<file path="src/rtl/pid_pkg.sv">
// -----------------------------------------------------------------------------
// pid_pkg
// Shared definitions for the pid_host register-load / iterate driver:
//   - pid_host_state_t : FSM state encoding used by pid_host
//   - PID_ADDR_KP/KI   : pid core register addresses for the gain registers
//   - PID_D_WIDTH/PID_Q_BITS : default data width and gain fractional bits
// -----------------------------------------------------------------------------
package pid_pkg;

    localparam int PID_D_WIDTH = 16;
    localparam int PID_Q_BITS  = 13;

    localparam int PID_ADDR_KP = 0;
    localparam int PID_ADDR_KI = 1;

    typedef enum logic [2:0] {
        ST_IDLE  = 3'd0,
        ST_WR_KP = 3'd1,
        ST_WR_KI = 3'd2,
        ST_READY = 3'd3,
        ST_RUN   = 3'd4
    } pid_host_state_t;

endpackage

</file>
<file path="src/rtl/pid_plant_acc.sv">
// -----------------------------------------------------------------------------
// pid_plant_acc
// Integrating plant model: on each rising edge of pid_out_valid (while enabled)
// adds pid_out into the signed measurement and pulses sample_valid for one
// cycle alongside the new value.
//
// Build option: PID_HOST_SAT_EN defined -> the sum saturates to the signed
// D_WIDTH range; undefined -> two's-complement wrap.
//
// Ports:
//   clk, rstb        clock, asynchronous active-low reset
//   enable           accept updates (host in READY or RUN)
//   pid_out_valid    valid from pid core (level or pulse; edge detected here)
//   pid_out          signed control output from pid core
//   measurement      signed plant state
//   sample_valid     one-cycle pulse when measurement updates
// -----------------------------------------------------------------------------
module pid_plant_acc #(
    parameter int D_WIDTH = 16
) (
    input  logic                      clk,
    input  logic                      rstb,
    input  logic                      enable,
    input  logic                      pid_out_valid,
    input  logic signed [D_WIDTH-1:0] pid_out,
    output logic signed [D_WIDTH-1:0] measurement,
    output logic                      sample_valid
);

    logic valid_q;
    logic rise;

    function automatic logic signed [D_WIDTH-1:0] plant_sum(
        input logic signed [D_WIDTH-1:0] a,
        input logic signed [D_WIDTH-1:0] b
    );
`ifdef PID_HOST_SAT_EN
        logic signed [D_WIDTH:0] s;
        s = {a[D_WIDTH-1], a} + {b[D_WIDTH-1], b};
        // Sign bit and next bit disagree only on overflow; clamp toward the sign.
        if (s[D_WIDTH] != s[D_WIDTH-1]) begin
            return s[D_WIDTH] ? {1'b1, {(D_WIDTH-1){1'b0}}}
                              : {1'b0, {(D_WIDTH-1){1'b1}}};
        end
        return s[D_WIDTH-1:0];
`else
        return a + b;
`endif
    endfunction

    // A valid held high for several cycles yields a single update.
    assign rise = pid_out_valid & ~valid_q;

    always_ff @(posedge clk or negedge rstb) begin
        if (!rstb) begin
            valid_q      <= 1'b0;
            measurement  <= '0;
            sample_valid <= 1'b0;
        end else begin
            valid_q      <= pid_out_valid;
            sample_valid <= 1'b0;
            if (rise && enable) begin
                measurement  <= plant_sum(measurement, pid_out);
                sample_valid <= 1'b1;
            end
        end
    end

endmodule

</file>
<file path="src/rtl/pid_host.sv">
// -----------------------------------------------------------------------------
// pid_host
// Host-side driver for the pid core: on cfg_start loads Kp then Ki through the
// active-low register write port, then asserts iterate enable while run is
// high. Closes the loop with an integrating plant (pid_plant_acc).
//
// Build option: PID_HOST_SAT_EN (see pid_plant_acc) selects saturating plant.
//
// Ports:
//   clk, rstb            clock, asynchronous active-low reset
//   cfg_start            pulse: latch kp_in/ki_in and (re)load gains
//   kp_in, ki_in         gains, Q(D_WIDTH-Q_BITS).Q_BITS
//   run                  level: request closed-loop iteration
//   pid_write_enable     active-low write strobe to pid
//   pid_reg_addr/data    register address/data to pid
//   pid_iterate_enable   iterate enable to pid
//   pid_out, pid_out_valid  control output and valid from pid
//   measurement          signed plant state fed back to pid
//   sample_valid         pulse when measurement updates
//   cfg_done             gains loaded (READY or RUN)
// -----------------------------------------------------------------------------
module pid_host
    import pid_pkg::*;
#(
    parameter int D_WIDTH = PID_D_WIDTH,
    parameter int Q_BITS  = PID_Q_BITS
) (
    input  logic                      clk,
    input  logic                      rstb,
    input  logic                      cfg_start,
    input  logic [D_WIDTH-1:0]        kp_in,
    input  logic [D_WIDTH-1:0]        ki_in,
    input  logic                      run,
    output logic                      pid_write_enable,
    output logic [D_WIDTH-1:0]        pid_reg_addr,
    output logic [D_WIDTH-1:0]        pid_reg_data,
    output logic                      pid_iterate_enable,
    input  logic signed [D_WIDTH-1:0] pid_out,
    input  logic                      pid_out_valid,
    output logic signed [D_WIDTH-1:0] measurement,
    output logic                      sample_valid,
    output logic                      cfg_done
);

    // Gains must leave at least one integer bit (the sign).
    if (Q_BITS < 0 || Q_BITS >= D_WIDTH) begin : g_bad_q_bits
        $error("pid_host: Q_BITS must be in [0, D_WIDTH-1]");
    end

    pid_host_state_t state, state_next;
    logic [D_WIDTH-1:0] kp_q, ki_q;
    logic               cfg_accept;
    logic               plant_en;

    // cfg_start is only honoured outside the write sequence, so latched gains
    // stay stable for both write cycles.
    assign cfg_accept = cfg_start &&
                        (state == ST_IDLE || state == ST_READY || state == ST_RUN);

    always_ff @(posedge clk or negedge rstb) begin
        if (!rstb) state <= ST_IDLE;
        else       state <= state_next;
    end

    // Gain latches are pure data; reset is not needed since they only reach
    // the outputs during WR_* states.
    always_ff @(posedge clk) begin
        if (cfg_accept) begin
            kp_q <= kp_in;
            ki_q <= ki_in;
        end
    end

    // Outputs decode the registered state, so an asynchronous reset forces
    // them (including the write strobe) back to idle values immediately.
    always_comb begin
        state_next         = state;
        pid_write_enable   = 1'b1;
        pid_reg_addr       = '0;
        pid_reg_data       = '0;
        pid_iterate_enable = 1'b0;
        cfg_done           = 1'b0;
        unique case (state)
            ST_IDLE: begin
                if (cfg_start) state_next = ST_WR_KP;
            end
            ST_WR_KP: begin
                pid_write_enable = 1'b0;
                pid_reg_addr     = D_WIDTH'(PID_ADDR_KP);
                pid_reg_data     = kp_q;
                state_next       = ST_WR_KI;
            end
            ST_WR_KI: begin
                pid_write_enable = 1'b0;
                pid_reg_addr     = D_WIDTH'(PID_ADDR_KI);
                pid_reg_data     = ki_q;
                state_next       = ST_READY;
            end
            ST_READY: begin
                cfg_done = 1'b1;
                if (cfg_start)  state_next = ST_WR_KP;
                else if (run)   state_next = ST_RUN;
            end
            ST_RUN: begin
                cfg_done           = 1'b1;
                pid_iterate_enable = 1'b1;
                if (cfg_start)  state_next = ST_WR_KP;
                else if (!run)  state_next = ST_READY;
            end
            default: state_next = ST_IDLE;
        endcase
    end

    // READY included so a valid landing as iteration drops is still taken.
    assign plant_en = (state == ST_READY) || (state == ST_RUN);

    pid_plant_acc #(
        .D_WIDTH (D_WIDTH)
    ) u_plant (
        .clk           (clk),
        .rstb          (rstb),
        .enable        (plant_en),
        .pid_out_valid (pid_out_valid),
        .pid_out       (pid_out),
        .measurement   (measurement),
        .sample_valid  (sample_valid)
    );

endmodule
</file>
<file path="config.mk">
export PLATFORM = ihp-sg13g2
export DESIGN_NAME = pid_host
export DESIGN_NICKNAME = d
export VERILOG_FILES = /design/src/rtl/pid_pkg.sv /design/src/rtl/pid_plant_acc.sv /design/src/rtl/pid_host.sv
export SDC_FILE = /design/constraint.sdc
export NUM_CORES = 1
export LEC_CHECK = 0
export BUFFER_PORTS_ARGS = -buffer_cell sg13g2_buf_2
export CORE_ASPECT_RATIO = 2
export CORE_MARGIN = 24
export CORE_UTILIZATION = 35
export CTS_CLUSTER_SIZE = 5
export DETAILED_ROUTE_END_ITERATION = 8
export PLACE_DENSITY = 0.62
export SYNTH_ARGS = -nofsm -noshare
export SYNTH_HDL_FRONTEND = slang
export SYNTH_SLANG_ARGS = --single-unit
</file>
<file path="constraint.sdc">
create_clock -name clk -period 5.4 [get_ports clk]
set_input_delay 0.27 -clock clk [delete_from_list [all_inputs] [get_ports clk]]
set_output_delay 0.27 -clock clk [all_outputs]
set_load 0.02 [all_outputs]
</file>
After elaboration in Yosys (flattened, before gate mapping) --
Index checks and enable logic that the tools add are counted.
Storage, ports and cells: flip-flop bits (word level) 53, input bits 53, output and inout bits 52, logic and storage cells 37
Operators by class: $add $sub $neg 1, eq/ne operators 7, mux-type cells 12, bitwise gates (word level) 2, reduce and logical (&&, ||, !) cells 9
Operators by type and width (count):
- 16-bit one-hot mux with 2 select lines | 1
- 16-bit adder | 1
- 3-bit two-way mux | 5
- 3-bit one-hot mux with 5 select lines | 1
- 3-bit by 2-bit == test with 1-bit output, second input constant | 2
- 3-bit inequality test, second input constant | 2
- 1-bit two-way mux | 5
- 2-bit OR reduction | 2
- 3-bit by 1-bit == test with 1-bit output, second input constant | 1
- 3-bit == test, second input constant | 1
- 3-bit logical NOT | 1
- 1-bit logical OR | 3
- 3-bit AND reduction | 1
- 1-bit logical AND | 2
- 2-bit inequality test, second input constant | 1
- 1-bit bitwise AND | 1
- 1-bit NOT | 1

Longest topological paths before layout --
Gate-level depths: netlist of the first run.
depth after elaboration 4, gate-level depth with buffers 14, depth with buffers taken out 12

Cells and area by module --
A second synthesis of the first run with hierarchy kept.
Unflattened totals: cells, all modules 539, area, all modules 7563.4 um^2
Modules (own cells, without submodules):
- pid_host | instances 1, cells an instance 369, area each 5174.0 um^2, sequential area each 1714.6 um^2
- pid_plant_acc | instances 1, cells an instance 170, area each 2389.4 um^2, sequential area each 881.8 um^2

Worst setup path before layout of the first run --
Ideal clock, no wire load.
kind flip-flop to flip-flop, start register u_plant.measurement[0], end register u_plant.measurement[15], setup time 0.133 ns, arrival time 1.689 ns, data required time 5.267 ns, path slack 3.578 ns, stages on the path, launching flop included 15, path buffers 2, period minus slack after synthesis 1.822 ns, cell sequence dfrbpq_1 buf_8 nand4_1 nand4_1 o21ai_1 a22oi_1 nand3b_1 a21oi_2 nor2_2 a21o_1 a221oi_1 buf_2 nor4_1 nor4_2 nand4_1
Between the ends: cells in the longest elaborated chain, start to end 1
Ends and longest elaborated chain:
- start, declared | RTL line pid_plant_acc.sv:26 | output logic signed [D_WIDTH-1:0] measurement,
- start signal, assigned | RTL line pid_plant_acc.sv:63 | measurement <= plant_sum(measurement, pid_out);
- 16-bit adder | RTL line pid_plant_acc.sv:47 | return a + b;
No other way between the ends. A chain may end at the register's enable or synchronous reset.

Final worst setup path of the first run --
start register u_plant.measurement[1], end register u_plant.measurement[15]
Same word-level chain as after synthesis.

==> results.ini, run 1 <==
[hold_path]
holdPathEnd = u_plant.valid_q
hold_class = input pin to flip-flop
min_from = pid_out_valid
whs_path_depth = 1

[setup_path]
crit_chain = nand3_1 > nand4_1 > o21ai_1 > a22oi_1 > nand3b_1 > nand3_1 > a21oi_2 > or2_1 > a221oi_1 > nor4_1 > nor4_2 > nand4_1
cp-startpoint = u_plant.measurement[1]
cp_max_fo = 8
reg2reg_depth = 12
r2r_start = u_plant.measurement[1]
worstPathArrival_ns = 2.21
cp-end-kind = flip-flop
cp.required_ns = 5.44
slowest_delay_ns = 0.38
path_class = flip-flop to flip-flop
rrSetupSlack_ns = 3.23
cp_slowest_cell = a221oi_1
r2r-end = u_plant.measurement[15]
cp-start-kind = flip-flop

[detailed_routing]
wl_per_cell_um = 26.82
drtPass1Iterations = 4
vias_per_cell = 5.498
drtAntennaViolNets = 0
finalWirelength_um = 12230
wl_metal2_um = 6330
drt-initial-drc-count = 141
vias = 2507
metal3_wirelength_um = 5658
wl_metal4_um = 241
drcViolationCount = 0

[timing]
rsz0062_at_grt = no
period_share_pct = 40.16
finalHoldViolations = 0
max_freq_mhz = 461.1
tns_ns = 0
final-max-slew-violation-count = 0
tightestPinTransition_ns = 0.4340
setup_viol = 0
drv_fanout = 0
fin_skew_ns = 0.003078
fin_ws_ns = 3.231
period_minus_slack_ns = 2.169
slew_headroom_pct = 82.69

[global_routing]
grt-ovfl-total = 0
use_metal3_pct = 8.929
metal4_usage_pct = 0
grt_pass1_wl_um = 18300
track_usage_pct = 5.518
metal2_usage_pct = 13.54
grt_busiest_layer = Metal2
grt_pass1_vias = 2639
grt_antenna_before_repair = 0
grt_max_degree = 9

[layout]
finalNonFillerCells = 456
multiInputGateArea_mm2 = 0.002413
design_area_mm2 = 0.006650
nNetsFinal = 508
n_antenna_cell = 0
fillers = 937
drive_gt1_share_pct = 22.81
area_growth_pct = 23.32
seq_area_mm2 = 0.002596

[floorplanning]
start_util_pct = 36.29
tap_cells = 0
die_w_um = 135.8
die_h_um = 223.5
pin_count = 105
rows = 45
core_area_mm2 = 0.01486
dieArea_mm2 = 0.03035

[power]
power_density_mw_per_mm2 = 269.1
p_leak_nw = 542.5
ir_worst_vdd_v = 0.002819

[job]
cap_violations = 0

[synth]
yosys-top-cells-area = dfrbpq_1 48%, mux2_1 11%, xnor2_1 4.8%
ys_ff_latch = 53
syn_area_mm2 = 0.005392
yosysUniqueCellTypes = 33
syn_avg_cell_area_um2 = 16.75
synth_top_area_cell = dfrbpq_1
ys_seq_area_share_pct = 48.16
yosysWarnings = 1
synth_top_area_share_pct = 48.16
synthFlopType = dfrbpq_1
synth_cells = 322
synth_commonest_cells = 53 x dfrbpq_1, 33 x mux2_1, 33 x nand2_1, 27 x inv_1, 26 x buf_1
synth_most_common_cell = dfrbpq_1

[run_status]
status = complete, no violations

[place]
dp_hpwl_um = 10290
gp_congestion = 0.5437
numPortBuffers = 89
placed_area_mm2 = 0.006421
pre_cts_ws_ns = 3.065
dp_cells = 444

[clocking]
cts_buffers = 9
ctsResizeCount = 0
clkTransAtPathRegs_ns = 0.03
hold_buffers = 0
htreeDepth = 3
root_buffer = buf_8
cts_sinks = 53
cts.path.max_buffers = 2
clk_latency_ns = 0.18
cts_tree = done
cts_setup_buffers = 0

==> how the worst max path moves through the flow <==
stage	to	cells past startpoint	slack (ns)
2_1_floorplan	u_plant.measurement[15]	14	3.58
3_3_place_gp	u_plant.measurement[15]	13	3.18
3_5_place_dp	u_plant.measurement[15]	13	3.06
4_1_cts	u_plant.measurement[15]	12	3.19
5_1_grt	u_plant.measurement[15]	12	2.96
6_report	u_plant.measurement[15]	12	3.23
==> layout make-up <==
| class | count | area share [%] |
|---|---|---|
| inverter | 27 | 2.210 |
| clock inverter | 3 | 0.2456 |
| sequential | 53 | 39.05 |
| tie | 47 | 5.130 |
| clock buffer | 9 | 3.192 |
| multi-input combinational | 212 | 36.29 |
| timing repair buffer | 105 | 13.89 |
==> through the flow <==
| step | util (%) | hold slack, ns | power [mW] |
|---|---|---|---|
| finish | 44.75 | 0.1888 | 1.789 |
| floorplan | - | 0.2994 | 1.344 |
| detailed placement | 43.21 | 0.2699 | 1.582 |
| global placement | 43.21 | 0.2651 | 1.568 |
| global route | 44.75 | 0.1706 | 1.900 |
| CTS | 44.75 | 0.1751 | 1.813 |
==> flip-flops by register name (all words and copies together) (netlist names) <==
name	flops
ki_q	16
kp_q	16
u_plant.measurement	16
state	3
u_plant.sample_valid	1
u_plant.valid_q	1
==> cell families after synthesis <==
logic type | Yosys count | share of synthesized area [%]
AOI/OAI and AO/OA | 45 | 8.737
DFF | 53 | 48.16
and+or+nand+nor | 108 | 17.90
xor gates and xnor gates | 26 | 6.999
muxes | 33 | 11.10
buffers and inverters | 55 | 6.831
other | 2 | 0.2692
==> report_power, final <==
group / internal, mW / switching (mW) / total, mW
Sequential: 0.791 / 0.0955 / 0.886
Combinational: 0.314 / 0.366 / 0.679
Clock: 0.124 / 0.0987 / 0.224
Total: 1.23 / 0.560 / 1.79
==> layer usage <==
metal / share of wire, % / up-vias
Metal5: 0 / -
Metal2: 52 / 1118
Metal1: - / 1347
Metal3: 46 / 42
Metal4: 2.0 / 0
==> worst max-delay path: cells and delay by family (launching register included) <==
| kind | cells | cell delay [ns] |
|---|---|---|
| compound gates | 4 | 0.79 |
| flops | 1 | 0.24 |
| simple gates | 8 | 1.01 |
==> cells in the final DEF, fill, tap and decap left out, types with 9 or more instances in the layout <==
cell      count
buf_2        89
dfrbpq_1     53
nand2_1      33
mux2_1       33
tiehi        32
inv_1        30
xnor2_1      18
a22oi_1      17
nor2_1       17
buf_1        16
tielo        15
nand3_1      13
o21ai_1      11
a21oi_1      10
buf_8         9
(Power assumes the default switching activity.)
==> run 2: changes to the inputs <==
Clock period 5.4 ns to 2.25 ns, I/O delays scaled along.
==> run 2 against run 1 <==
  * Core utilization increased by 0.11 points
  * Final area increased by 0.25%
  * Worst hold slack got worse by 0.16 ns
  * Fmax up 6.5%
  * Register-to-register slack worse by 3.0 ns
  * Worst setup slack worse by 3.0 ns
  * Via count grew 0.24%
  * Total power rose by 140%
  * Sequential share of layout area down 0.096 points
  * First-iteration DRC count fell by 27%
  * Largest cell class unchanged
==> results.ini, run 2 (same netlist as run 1, synthesis figures left out) <==
[place]
placed_area_mm2 = 0.006428
numPortBuffers = 89
dp_cells = 445
gp_congestion = 0.5339
pre_cts_ws_ns = 0.1529
dp_hpwl_um = 10160

[setup_path]
cp_max_fo = 8
rrSetupSlack_ns = 0.21
cp.required_ns = 2.30
reg2reg_depth = 13
cp-start-kind = flip-flop
cp-end-kind = flip-flop
worstPathArrival_ns = 2.08
path_class = flip-flop to flip-flop

[power]
p_leak_nw = 543.9
ir_worst_vdd_v = 0.005730
combPwrFrac_pct = 38.3
internal_power_mw = 2.959
sw_frac_of_total_pct = 31.26
seqPwrFrac_pct = 49.3
power_density_mw_per_mm2 = 645.9
p_sw_mw = 1.346
clkPwrFrac_pct = 12.4

[global_routing]
grt_max_degree = 9
track_usage_pct = 5.580
grt_antenna_before_repair = 0
grt-ovfl-total = 0
grt_pass1_wl_um = 18600
grt_pass1_vias = 2683

[clocking]
clk_latency_ns = 0.18
cts_buffers = 9
cts.path.max_buffers = 2
root_buffer = buf_8
cts_tree = done
cts_sinks = 53
htreeDepth = 3
clkTransAtPathRegs_ns = 0.03

[run_status]
status = complete, no violations

[layout]
drive_gt1_share_pct = 22.93
fillers = 920
top_regs = ki_q: 16 flops, kp_q: 16 flops, u_plant.measurement: 16 flops
finalNonFillerCells = 458
n_antenna_cell = 0
nNetsFinal = 510
mostFrequentLayoutCells = 90 x buf_2, 53 x dfrbpq_1, 33 x nand2_1, 33 x mux2_1, 32 x tiehi
area_growth_pct = 23.62
design_area_mm2 = 0.006666
final_common_cell = buf_2

[floorplanning]
core_area_mm2 = 0.01486
die_h_um = 223.5
pin_count = 105
start_util_pct = 36.29
tap_cells = 0
dieArea_mm2 = 0.03035
rows = 45
die_w_um = 135.8

[timing]
fin_ws_ns = 0.2143
period_minus_slack_ns = 2.036
tightestPinTransition_ns = 0.6417
tns_ns = 0
setup_viol = 0
rsz0062_at_grt = no
finalHoldViolations = 0
drv_fanout = 0
max_freq_mhz = 491.2
final-max-slew-violation-count = 0
slew_headroom_pct = 74.41
fin_skew_ns = 0.003676
period_share_pct = 90.47
holdWs_ns = 0.03231

[detailed_routing]
drt-initial-drc-count = 103
wl_per_cell_um = 26.83
vias_per_cell = 5.487
finalWirelength_um = 12290
metal3_wirelength_um = 5714
drtPass1Iterations = 4
wl_metal2_um = 6450
wl_metal4_um = 122
drcViolationCount = 0
vias = 2513
drtAntennaViolNets = 0

[hold_path]
whs_path_depth = 1
hold_class = input pin to flip-flop

[job]
cap_violations = 0

==> run 2: power groups by stage <==
stage	Clock (mW)	Sequential [mW]	Combinational (mW)
finish	0.534	2.12	1.65
global route	0.586	2.17	1.82
CTS	0.554	2.13	1.67
detailed placement	0	2.14	1.66
global placement	0	2.12	1.64
floorplan	0	2.15	1.07
==> run 2: worst paths after layout <==
path | from | end
max reg2reg | u_plant.measurement[1] | u_plant.measurement[15]
min reg2reg | u_plant.measurement[14] | u_plant.measurement[14]
max | u_plant.measurement[1] | u_plant.measurement[15]
min | pid_out_valid | u_plant.valid_q
max in group asynchronous | rstb | u_plant.measurement[1]
min in group asynchronous | rstb | u_plant.measurement[7]
==> run 2: stage by stage <==
| stage | total power, mW | utilization [%] |
|---|---|---|
| final | 4.306 | 44.86 |
| after global routing | 4.576 | 44.86 |
| after CTS | 4.349 | 44.80 |
| after detailed placement | 3.795 | 43.26 |
| after global placement | 3.761 | 43.26 |
| after floorplan | 3.226 | - |
==> run 2: per-layer routing <==
layer   GRT usage (%)  share of wire [%]  up-vias
Metal1              -                  -     1352
Metal2          13.89                 52     1128
Metal3          8.869                 47       33
Metal4              0               0.99        0
Metal5              0                  0        -
==> run 2: area by class of cell <==
| class | instances | area, um2 | share of cell area [%] |
|---|---|---|---|
| Sequential cell | 53 | 2596 | 38.95 |
| Multi-Input combinational cell | 212 | 2413 | 36.20 |
| Timing Repair Buffer | 107 | 939.9 | 14.10 |
| Tie cell | 47 | 341.1 | 5.117 |
| Clock buffer | 9 | 212.3 | 3.185 |
| Inverter | 27 | 147.0 | 2.205 |
| Clock inverter | 3 | 16.33 | 0.2450 |
==> run 2: critical path, stage by stage, from the launching register on <==
cell and delay, ns:
dfrbpq_1 0.25, nand4_1 0.08, nand4_1 0.16, o21ai_1 0.17
a22oi_1 0.14, nand3b_1 0.13, nand3_1 0.09, a21oi_2 0.10
or2_1 0.13, a221oi_1 0.14, buf_2 0.15, nor4_1 0.08
nor4_2 0.16, nand4_1 0.12
==> run 2: what timing repair did <==
action,in CTS,in global routing
hold buffers,0,0
resized for setup,0,1
setup buffers,0,1
setup endpoints to repair,0,1
==> run 3: changes to the inputs <==
Settings changed: CORE_ASPECT_RATIO 2 to 1.1, PLACE_DENSITY 0.62 to 0.57.
==> run 3 against run 2 <==
  * Sequential share of layout area up 0.26 points
  * Largest power group unchanged
  * Die area down 2.3%
  * Routed wire length down 1.6%
  * Sequential power is essentially flat
  * Critical path depth up 1
  * Highest routed layer unchanged
==> results.ini, run 3 (same netlist as run 1, synthesis figures left out) <==
[run_status]
status = complete, no violations

[hold_path]
min_from = kp_in[9]
holdPathEnd = kp_q[9]
hold_class = input pin to flip-flop
whs_path_depth = 2

[timing]
tns_ns = 0
setup_viol = 0
fin_ws_ns = 0.1745
period_minus_slack_ns = 2.076
slew_headroom_pct = 77.31
drv_fanout = 0
max_freq_mhz = 481.8
finalHoldViolations = 0
period_share_pct = 92.25
final-max-slew-violation-count = 0
tightestPinTransition_ns = 0.5688
rsz0062_at_grt = no
fin_skew_ns = 0.007423

[global_routing]
grt_pass1_vias = 2678
grt_max_degree = 9
grt_pass1_wl_um = 18240
grt_antenna_before_repair = 0
grt-ovfl-total = 0
track_usage_pct = 5.474

[detailed_routing]
wl_metal4_um = 120
drtPass1Iterations = 4
drtAntennaViolNets = 0
vias = 2526
finalWirelength_um = 12090
drt-initial-drc-count = 124
metal3_wirelength_um = 5851
wl_metal2_um = 6121
top_layer_used = Metal4
vias_per_cell = 5.468
wl_per_cell_um = 26.18
drcViolationCount = 0

[setup_path]
cp_max_fo = 8
crit_chain = nand3_1 > nand4_1 > o21ai_1 > a22oi_1 > nand3b_1 > nand3_1 > a21oi_2 > or2_1 > a221oi_1 > buf_2 > buf_1 > o21ai_1 > a21oi_1 > xor2_1
cp.required_ns = 2.36
cp_slowest_cell = dfrbpq_1
slowest_delay_ns = 0.25
r2r_start = u_plant.measurement[1]
path_buf_inv = 2
cp-startpoint = u_plant.measurement[1]
path_class = flip-flop to flip-flop
reg2reg_depth = 14
r2r-end = u_plant.measurement[14]
rrSetupSlack_ns = 0.17
cp-start-kind = flip-flop
cp-end-kind = flip-flop
worstPathArrival_ns = 2.19
cp_top_family = compound AO/OA/AOI/OAI gates

[layout]
final_common_cell = buf_2
area_growth_pct = 22.81
n_antenna_cell = 0
drive_gt1_share_pct = 22.73
finalNonFillerCells = 462
nNetsFinal = 514
mostFrequentLayoutCells = 90 x buf_2, 53 x dfrbpq_1, 33 x nand2_1, 33 x mux2_1, 32 x tiehi
top_regs = ki_q: 16 flops, kp_q: 16 flops, u_plant.measurement: 16 flops

[power]
power_density_mw_per_mm2 = 624.8
ir_worst_vdd_v = 0.01202
p_leak_nw = 530.0

[job]
cap_violations = 0

[place]
dp_cells = 447
numPortBuffers = 89
gp_congestion = 0.5493
pre_cts_ws_ns = 0.07380
dp_hpwl_um = 9697

[clocking]
cts_buffers = 9
clk_latency_ns = 0.23
root_buffer = buf_4
cts_sinks = 53
htreeDepth = 3
cts.path.max_buffers = 2
clkTransAtPathRegs_ns = 0.05
cts_tree = done

[floorplanning]
die_w_um = 166.3
die_h_um = 178.2
rows = 33
pin_count = 105
dieArea_mm2 = 0.02964
tap_cells = 0
start_util_pct = 36.61
core_area_mm2 = 0.01473

==> run 3: cell count changes in the layout (fill, tap and decap cells not counted), sizes merged <==
| cell | previous run | this run |
|---|---|---|
| dlygate4sd3 | 0 | 1 |
| buf | 116 | 119 |
==> run 3: per-stage QoR <==
stage	utilization (%)	total power [mW]	hold WS [ns]	area, um2
detailed placement	43.74	3.786	0.2121	6443
CTS	44.85	4.176	0.05081	6606
finish	44.96	4.138	0.06402	6623
floorplan	-	3.226	0.1447	5719
global placement	43.74	3.757	0.2112	6443
global route	44.96	4.417	0.03086	6623
==> run 3: final cells by class <==
class,count,area [um2]
timing repair buffer,111,978.0
fill,937,8107
inverter,27,147.0
clock inverter,3,16.33
sequential,53,2596
multi-input combinational,212,2413
clock buffer,9,130.6
tie,47,341.1
==> run 3: how the worst max path moves through the flow <==
stage                                   end  slack (ns)  depth (start not counted)
floorplan           u_plant.measurement[15]        0.43                         14
global placement    u_plant.measurement[15]        0.20                         12
detailed placement  u_plant.measurement[15]        0.07                         12
CTS                 u_plant.measurement[15]        0.06                         12
global route        u_plant.measurement[14]        0.02                         14
finish              u_plant.measurement[14]        0.17                         14
==> run 3: what timing repair did <==
item                                    in CTS  in global routing
endpoints found under the setup margin       0                  2
hold buffers                                 1                  0
gates resized for setup                      0                  0
setup buffers                                0                  2
hold endpoints to repair                     1                  0
==> run 3: routing by layer <==
layer	vias to the layer above	GRT usage, %
Metal5	-	0
Metal4	0	0
Metal3	32	9.311
Metal2	1128	13.02
Metal1	1366	-
==> run 3: report_power, final <==
part / switching [mW] / internal, mW
combinational: 0.875 / 0.770
sequential: 0.230 / 1.89
clock: 0.219 / 0.152
